===== src/rtl/outport_vc_arbiter.sv =====
// rtl/outport_vc_arbiter.sv - output-port flit arbiter with per-VC wormhole locks and credits
// Round-robin over inputs; a locked VC only accepts flits from its owning input.
module outport_vc_arbiter #(
  parameter int NUM_INPORTS  = 4,
  parameter int NUM_VCS      = 2,
  parameter int FLIT_W       = 32,
  parameter int CREDIT_DEPTH = 8,
  parameter int VC_W         = (NUM_VCS > 1) ? $clog2(NUM_VCS) : 1,
  parameter int CNT_W        = $clog2(CREDIT_DEPTH + 1)
) (
  input  logic                                CLK,
  input  logic                                nRST,
  input  logic [NUM_INPORTS-1:0]              req,
  input  logic [NUM_INPORTS-1:0][VC_W-1:0]    req_vc,
  input  logic [NUM_INPORTS-1:0][FLIT_W-1:0]  req_flit,
  input  logic [NUM_INPORTS-1:0]              req_last,
  output logic [NUM_INPORTS-1:0]              grant,
  output logic                                out_valid,
  output logic [FLIT_W-1:0]                   out_flit,
  output logic [VC_W-1:0]                     out_vc,
  output logic                                out_last,
  input  logic [NUM_VCS-1:0]                  credit_return,
  output logic [NUM_VCS-1:0][CNT_W-1:0]       credit_cnt,
  output logic [NUM_VCS-1:0]                  vc_locked,
  output logic                                credit_err
);

  localparam int IDX_W = (NUM_INPORTS > 1) ? $clog2(NUM_INPORTS) : 1;
  localparam logic [CNT_W-1:0] FULL = CNT_W'(CREDIT_DEPTH);

  logic [IDX_W-1:0]                  rr_q, rr_d;
  logic [NUM_VCS-1:0]                vc_locked_q, vc_locked_d;
  logic [NUM_VCS-1:0][IDX_W-1:0]     owner_q, owner_d;
  logic [NUM_VCS-1:0][CNT_W-1:0]     credit_cnt_q, credit_cnt_d;
  logic                              credit_err_q, credit_err_d;
  logic                              out_valid_q, out_valid_d;
  logic [FLIT_W-1:0]                 out_flit_q, out_flit_d;
  logic [VC_W-1:0]                   out_vc_q, out_vc_d;
  logic                              out_last_q, out_last_d;

  logic [NUM_INPORTS-1:0]            eligible;
  logic                              found;
  logic [IDX_W-1:0]                  gidx;
  logic [IDX_W-1:0]                  cand;
  logic [VC_W-1:0]                   gvc;
  logic [NUM_VCS-1:0]                sent_vc;

  always_comb begin
    eligible = '0;
    for (int i = 0; i < NUM_INPORTS; i++) begin
      eligible[i] = req[i] && (credit_cnt_q[req_vc[i]] != '0) &&
                    (!vc_locked_q[req_vc[i]] || (owner_q[req_vc[i]] == IDX_W'(i)));
    end

    // First eligible input at or after the round-robin pointer wins.
    found = 1'b0;
    gidx  = '0;
    cand  = '0;
    for (int off = 0; off < NUM_INPORTS; off++) begin
      cand = IDX_W'((int'(rr_q) + off) % NUM_INPORTS);
      if (!found && eligible[cand]) begin
        found = 1'b1;
        gidx  = cand;
      end
    end
    gvc = req_vc[gidx];

    grant = '0;
    if (found && nRST) begin
      grant[gidx] = 1'b1;
    end

    sent_vc = '0;
    for (int v = 0; v < NUM_VCS; v++) begin
      sent_vc[v] = found && (gvc == VC_W'(v));
    end
  end

  always_comb begin
    rr_d         = rr_q;
    vc_locked_d  = vc_locked_q;
    owner_d      = owner_q;
    credit_cnt_d = credit_cnt_q;
    credit_err_d = credit_err_q;
    out_valid_d  = found;
    out_flit_d   = out_flit_q;
    out_vc_d     = out_vc_q;
    out_last_d   = out_last_q;

    if (found) begin
      rr_d = (gidx == IDX_W'(NUM_INPORTS - 1)) ? '0 : gidx + IDX_W'(1);
      // A tail releases the VC; any other flit (re)claims it, so single-flit packets never hold it.
      vc_locked_d[gvc] = !req_last[gidx];
      if (!req_last[gidx]) begin
        owner_d[gvc] = gidx;
      end
      out_flit_d = req_flit[gidx];
      out_vc_d   = gvc;
      out_last_d = req_last[gidx];
    end

    for (int v = 0; v < NUM_VCS; v++) begin
      if (credit_return[v] && !sent_vc[v]) begin
        if (credit_cnt_q[v] == FULL) begin
          credit_err_d = 1'b1;
        end else begin
          credit_cnt_d[v] = credit_cnt_q[v] + CNT_W'(1);
        end
      end else if (sent_vc[v] && !credit_return[v]) begin
        credit_cnt_d[v] = credit_cnt_q[v] - CNT_W'(1);
      end
    end
  end

  always_ff @(posedge CLK or negedge nRST) begin
    if (!nRST) begin
      rr_q         <= '0;
      vc_locked_q  <= '0;
      owner_q      <= '0;
      credit_cnt_q <= {NUM_VCS{FULL}};
      credit_err_q <= 1'b0;
      out_valid_q  <= 1'b0;
      out_flit_q   <= '0;
      out_vc_q     <= '0;
      out_last_q   <= 1'b0;
    end else begin
      rr_q         <= rr_d;
      vc_locked_q  <= vc_locked_d;
      owner_q      <= owner_d;
      credit_cnt_q <= credit_cnt_d;
      credit_err_q <= credit_err_d;
      out_valid_q  <= out_valid_d;
      out_flit_q   <= out_flit_d;
      out_vc_q     <= out_vc_d;
      out_last_q   <= out_last_d;
    end
  end

  assign out_valid  = out_valid_q;
  assign out_flit   = out_flit_q;
  assign out_vc     = out_vc_q;
  assign out_last   = out_last_q;
  assign credit_cnt = credit_cnt_q;
  assign vc_locked  = vc_locked_q;
  assign credit_err = credit_err_q;

endmodule


===== config.mk =====
export PLATFORM = asap7
export DESIGN_NAME = outport_vc_arbiter
export DESIGN_NICKNAME = d
export VERILOG_FILES = /design/src/rtl/outport_vc_arbiter.sv
export SDC_FILE = /design/constraint.sdc
export NUM_CORES = 1
export LEC_CHECK = 0
export ABC_AREA = 0
export CAP_MARGIN = 25
export CORE_ASPECT_RATIO = 0.75
export CORE_UTILIZATION = 30
export CORNER = BC
export CTS_CLUSTER_SIZE = 28
export DETAILED_ROUTE_END_ITERATION = 12
export DONT_BUFFER_PORTS = 1
export PLACE_DENSITY = 0.47
export SLEW_MARGIN = 20
export SYNTH_ARGS = -nofsm -noshare
export SYNTH_HDL_FRONTEND = slang
export SYNTH_SLANG_ARGS = --single-unit

===== constraint.sdc =====
# times in ps, capacitances in fF
create_clock -name CLK -period 400 [get_ports CLK]
set_input_delay 60 -clock CLK [delete_from_list [all_inputs] [get_ports CLK]]
set_output_delay 60 -clock CLK [all_outputs]
set_load 0.5 [all_outputs]

==> run summary, run 1 <==
Status: completed
Startpoint types: register
Placed cell area: 62.0 um^2
Final setup viols: 0
Die Height: 14.1 um
Yosys reg bits: 52
Final Hold Viols: 0
Clock buffer count from CTS: 5
Max Clock Skew: 3.50 ps
Design Power: 1680 uW
Slowest-stage cell, CP: DFFASRHQNx1
Top sig layer: M5
HPWL after DPL: 1.31 mm
M3 wire len: 639 um
Worst EP required: 340 ps
Cell with the most instances after synthesis: AO21x1
Starting Density: 30.7%
Proportion of layout cells with a drive suffix above 1: 35.7%
Vias in the first global route: 4219
Ant diodes: 0
Post-synth top cells: AO21x1 (77), AND2x2 (75), INVx1 (61)
Least-Margin Pin Slew: 191 ps
CP Max Fanout: 27
# Post-CTS Setup Buffers: 0
Max Cap Viol: 0
Largest net degree at the start of global routing: 53
Xor and xnor area share after synthesis: 1.39%
Drt drc: 0
Fmax achieved: 2580 MHz
Core Rows: 44
CP cell instances: AND4x2 -> OR4x2 -> AO21x2 -> NOR2x2 -> OR4x1 -> BUFx3 -> AND2x4 -> AND3x1
Synth Instances: 446
Clk Latency, worst-skew pair: 46 ps
Routed wire length: 1.69 mm
Via density: 8.10
Fin util: 32.9%
Die area: 256 um^2
Fin area: 62.9 um^2
Worst Path Arrival: 327 ps
CTS max path bufs: 2
Average size of a mapped cell: 0.132 um^2
Worst path bufs/invs: 1
Slew Limit Fails: 0
Root Driver: BUFx4
DR iter-0 viols: 140
Die W: 18.1 um
TritonCTS clock tree: built
Wire per inst: 2.94 um
First-pass DRT Iterations: 4
First-pass GRT wire length: 2.40 mm
Main combinational cell family by area after synthesis: compound AO/OA/AOI/OAI gates
Final worst-path cycle share: 96.8%
Leakage: 0.0313 uW
Power per cell area: 26700 nW/um^2
WL M4: 238 um
Critical path's top delay family: simple AND/OR/NAND/NOR gates
P&R area growth vs syn: 7.11%
Slew HR: 40.3%
Synth Flop Type: DFFASRHQNx1
Crit path time final: 387 ps
Top post-synthesis cells by area: DFFASRHQNx1 (34%), AO21x1 (11%), AND2x2 (11%), AO222x2 (9.5%), INVx1 (4.5%)
Critical path class: register to output pin
Gpl congestion: 0.582
Ports: 194
DRT M2 WL: 650 um
Worst hold path class: input port to register
Crit path largest cell delay: 56 ps
Adder-cell share of the synthesized area: 0.696%
Nets: 633
Htree depth: 2
Sequential cell area fraction in the yosys report: 33.6%
Placed Instances: 567
DR vias: 4664
Peak supply drop: 5.55 mV
Synth Warn #: 1
RSZ-0062 raised after global routing: no
Worst Setup End Kind: output pin
I/O Buffers: 0
Core Region: 191 um^2
Routed Antenna Nets: 0
Non-filler cells, final: 576
Yosys top cell area share: 33.6%
Compound-Gate Fraction of Synth Area: 33.6%
Clk sinks: 52
Setup TNS: 0 ps
GRT Residual Overflow: 0
Simple-gate portion of the synthesized area: 21.8%
Clock-pin slew on the worst setup and hold paths: 23 ps
GRT Overall Usage: 7.66%
Async S/R FF share, synth: 100%
Mapped cell area: 58.7 um^2
Post-synth cell types: 46
Cell taking the most area after synthesis: DFFASRHQNx1
==> through the flow <==
| stage | worst slack, ps | hold WS (ps) |
|---|---|---|
| floorplan | 55.7 | 34.2 |
| global placement | 42.6 | 43.0 |
| detailed placement | 35.8 | 43.6 |
| CTS | 9.80 | 27.2 |
| global route | 1.05 | 25.7 |
| finish | 13.0 | 28.8 |
==> cell families (layout without fill, tap and decap cells) <==
group / count (synthesis) / in the layout
flops: 52 / 52
buf+inv: 91 / 82
compound gates: 160 / 160
other cells: 1 / 52
xor+xnor: 5 / 5
simple gates: 135 / 135
fa+ha+maj: 2 / 2
==> worst reg2reg max path: stages (launching register included) <==
cell         delay, ps
DFFASRHQNx1         56
AND4x2              39
OR4x2               22
AO21x2              22
NOR2x2              13
OR4x1               36
AO221x2             35
AO21x2              27
AND2x4              17
INVx4                8
FAx1                24
OR2x2               24
OA221x2             27
AOI21x1              9
==> registers in the layout, summed over array words and instances (netlist names) <==
register and flops:
out_valid 1, credit_err 1, out_vc 1, rr_q 2
out_flit 32, credit_cnt 8, vc_locked 2, out_last 1
owner_q 4
==> placed cells by master, fill, tap and decap left out, types with 5 or more instances in the layout <==
| master | n |
|---|---|
| OR2x2 | 5 |
| AO21x1 | 77 |
| OR4x1 | 5 |
| BUFx4 | 5 |
| AND2x2 | 75 |
| OR3x1 | 7 |
| AOI21x1 | 10 |
| NAND2x1 | 11 |
| AO21x2 | 5 |
| AND5x1 | 5 |
| OAI22x1 | 5 |
| AO222x2 | 32 |
| INVx1 | 61 |
| DFFASRHQNx1 | 52 |
| TIEHIx1 | 52 |
| AND3x1 | 11 |
| BUFx3 | 9 |
| OA21x2 | 5 |
==> cell type report <==
cell class	count	area [um^2]
well taps	88	2.57
multi-input cells	302	33.8
inverters	64	2.90
repair buffers	10	0.860
flip-flops and latches	52	19.7
fillers	905	128
tie cells	52	2.27
clock inverters	2	0.175
clock buffers	6	0.583
==> path summary, 6_finish.rpt <==
path	start	end	slack, ps	cells after the start
min in group asynchronous	nRST	vc_locked[0]$_DFFE_PN0P_	44	1
hold / removal	credit_return[0]	credit_err$_DFF_PN0_	29	2
hold reg to reg	out_last$_DFFE_PN0P_	out_last$_DFFE_PN0P_	44	1
setup / recovery	credit_cnt[3]$_DFFE_PN1P_	grant[2]	13	8
setup reg to reg	credit_cnt[3]$_DFFE_PN1P_	credit_cnt[2]$_DFFE_PN0P_	29	13
max in group asynchronous	nRST	credit_cnt[7]$_DFFE_PN1P_	281	1
==> where the power goes <==
part / switching, uW / internal, uW / leakage (uW)
sequential: 69.1 / 354 / 0.00606
clock: 68.5 / 37.0 / 0.000554
combinational: 579 / 571 / 0.0246
total: 717 / 962 / 0.0313
==> routing by layer <==
| metal | track usage (%) | up-vias |
|---|---|---|
| M7 | 0 | - |
| M6 | 0 | 0 |
| M5 | 4.04 | 0 |
| M4 | 4.26 | 123 |
| M3 | 12.4 | 386 |
| M2 | 17.5 | 2533 |
| M1 | - | 1622 |
==> what timing repair did <==
action	4_1_cts	5_1_grt
endpoints found under the setup margin	0	1
hold buffers	1	0
gates resized for setup	0	2
endpoints found under the hold margin	52	0
Note: power is estimated with default switching activity, not from simulation.
==> run 2, diff against run 1 <==
--- a/config.mk
+++ b/config.mk
@@ -10,6 +10,7 @@
 export CORE_ASPECT_RATIO = 0.75
 export CORE_UTILIZATION = 30
 export CORNER = BC
+export CTS_BUF_LIST = BUFx16f_ASAP7_75t_R
 export CTS_CLUSTER_SIZE = 28
 export DETAILED_ROUTE_END_ITERATION = 12
 export DONT_BUFFER_PORTS = 1
==> run 2 against run 1 <==
Effect of this change:
- sequential power is essentially flat
- highest routed layer unchanged
- flip-flop and latch count is the same
- global-route usage shrank 0.058 points
- first-iteration DRC count shrank 4.3%
- non-clock buffer count shrank 1
- wire length shrank 0.83%
- clock-buffer cell count shrank 1
- core utilization grew 0.50 points
==> run summary, run 2 (synthesis results as in run 1) <==
Status: completed (unchanged)
Worst hold path class: input port to async pin (was input port to register)
Final setup viols: 0 (unchanged)
Final Hold Viols: 0 (unchanged)
Post-cts sizing count: 0 (unchanged)
GRT Overall Usage: 7.61% (was 7.66%)
Ant diodes: 0 (unchanged)
Starting Density: 30.7% (unchanged)
Worst path bufs/invs: 0 (was 1)
Critical path class: register to output pin (unchanged)
Worst EP required: 340 ps (about the same)
Worst Setup End Kind: output pin (unchanged)
RSZ-0062 raised after global routing: no (unchanged)
Least-Margin Pin Slew: 87.5 ps (was 191 ps)
Peak supply drop: 6.04 mV (was 5.55 mV)
Commonest non-fill, non-tap cells in the layout: AO21x1 (77), AND2x2 (75), INVx1 (62) (was AO21x1 (77), AND2x2 (75), INVx1 (61))
Die W: 18.1 um (unchanged)
CP Max Fanout: 26 (was 27)
Leakage: 0.0324 uW (was 0.0313 uW)
CTS max path bufs: 2 (unchanged)
Clock-pin slew on the worst setup and hold paths: 11 ps (was 23 ps)
Gpl congestion: 0.582 (unchanged)
Routed wire length: 1.68 mm (was 1.69 mm)
Die Height: 14.1 um (unchanged)
Largest net degree at the start of global routing: 57 (was 53)
Max Cap Viol: 0 (unchanged)
First-pass GRT wire length: 2.39 mm (was 2.40 mm)
Slowest-stage cell, CP: DFFASRHQNx1 (unchanged)
Multi-input logic area: 33.7 um^2 (was 33.8 um^2)
Proportion of layout cells with a drive suffix above 1: 35.1% (was 35.7%)
TritonCTS clock tree: built (unchanged)
Crit path time final: 373 ps (was 387 ps)
Drt drc: 0 (unchanged)
Clock buffer count from CTS: 5 (unchanged)
Fin util: 33.4% (was 32.9%)
HPWL after DPL: 1.31 mm (unchanged)
Root Driver: BUFx16f (was BUFx4)
Die area: 256 um^2 (unchanged)
Nets: 632 (was 633)
Clk sinks: 52 (unchanged)
Via density: 8.06 (was 8.10)
CTS Hold Bufs: 0 (was 1)
Htree depth: 2 (unchanged)
Most common cell after layout, fill and taps aside: AO21x1 (unchanged)
Hold Worst Slack: 7.86 ps (was 28.8 ps)
Power per cell area: 27700 nW/um^2 (was 26700 nW/um^2)
Core Region: 191 um^2 (unchanged)
Ports: 194 (unchanged)
Startpoint types: register (unchanged)
Register Area: 19.7 um^2 (unchanged)
Critical path's top delay family: simple AND/OR/NAND/NOR gates (unchanged)
# Post-CTS Setup Buffers: 0 (unchanged)
GRT Residual Overflow: 0 (unchanged)
Filler Cell Count: 897 (was 905)
Wire per inst: 2.92 um (was 2.94 um)
Vias in the first global route: 4208 (was 4219)
Most used cell, CP: AND3x1
Slew Limit Fails: 0 (unchanged)
Max Clock Skew: 3.15 ps (was 3.50 ps)
CP cell instances: AND4x2 -> OR4x2 -> AO21x2 -> OR2x2 -> AND2x2 -> AND3x1 -> AND2x4 -> AND3x1 (was AND4x2 -> OR4x2 -> AO21x2 -> NOR2x2 -> OR4x1 -> BUFx3 -> AND2x4 -> AND3x1)
Slew HR: 72.6% (was 40.3%)
Fmax achieved: 2680 MHz (was 2580 MHz)
Routed Antenna Nets: 0 (unchanged)
Final worst-path cycle share: 93.3% (was 96.8%)
P&R area growth vs syn: 8.72% (was 7.11%)
I/O Buffers: 0 (unchanged)
Crit path largest cell delay: 53 ps (was 56 ps)
Worst Path Arrival: 313 ps (was 327 ps)
Clk Latency, worst-skew pair: 34 ps (was 46 ps)
Setup TNS: 0 ps (unchanged)
DR vias: 4635 (was 4664)
Core Rows: 44 (unchanged)
First-pass DRT Iterations: 4 (unchanged)
Max reg flops: 32 (unchanged)
DR iter-0 viols: 134 (was 140)
[run 2: per-stage QoR]
step	power [uW]	std cells	setup WS [ps]	cell area, um^2
2_1_floorplan	1480	497	55.7	60.9
3_3_place_gp	1570	567	42.6	62.0
3_5_place_dp	1580	567	35.8	62.0
4_1_cts	1780	575	25.8	63.8
5_1_grt	1840	575	15.1	63.8
6_report	1770	575	26.8	63.8
[run 2: cell type report]
| class | instances | share of cell area (%) |
|---|---|---|
| clock buffer | 5 | 2.51 |
| clock inverter | 3 | 0.343 |
| inverter | 64 | 4.55 |
| multi-input combinational | 302 | 52.9 |
| sequential | 52 | 30.9 |
| tap | 88 | 4.02 |
| tie | 52 | 3.56 |
| timing repair buffer | 9 | 1.23 |
[run 2: metal layers]
| layer | GRT usage (%) | vias to the layer above | wire length [um] |
|---|---|---|---|
| M1 | - | 1620 | - |
| M2 | 17.5 | 2520 | 649 |
| M3 | 12.2 | 374 | 633 |
| M4 | 4.23 | 121 | 232 |
| M5 | 4.03 | 0 | 164 |
| M6 | 0 | 0 | 0 |
| M7 | 0 | - | 0 |
[run 2: final timing paths]
kind                                           startpoint                         to  slack, ps  depth (start not counted)
worst max-delay path            credit_cnt[6]$_DFFE_PN0P_                   grant[3]         27                          8
worst min-delay path                                 nRST     owner_q[0]$_DFFE_PN0P_          8                          0
worst max register to register  credit_cnt[3]$_DFFE_PN1P_  credit_cnt[2]$_DFFE_PN0P_         32                         13
worst min register to register       out_last$_DFFE_PN0P_       out_last$_DFFE_PN0P_         44                          1
max in group asynchronous                            nRST  credit_cnt[7]$_DFFE_PN1P_        345                          0
min in group CLK                             req_flit[24]   out_flit[24]$_DFFE_PN0P_         43                          2
[run 2: report_power, final]
part / switching, uW / internal [uW]
Clock: 81.0 / 118
Sequential: 69.0 / 356
Combinational: 575 / 569
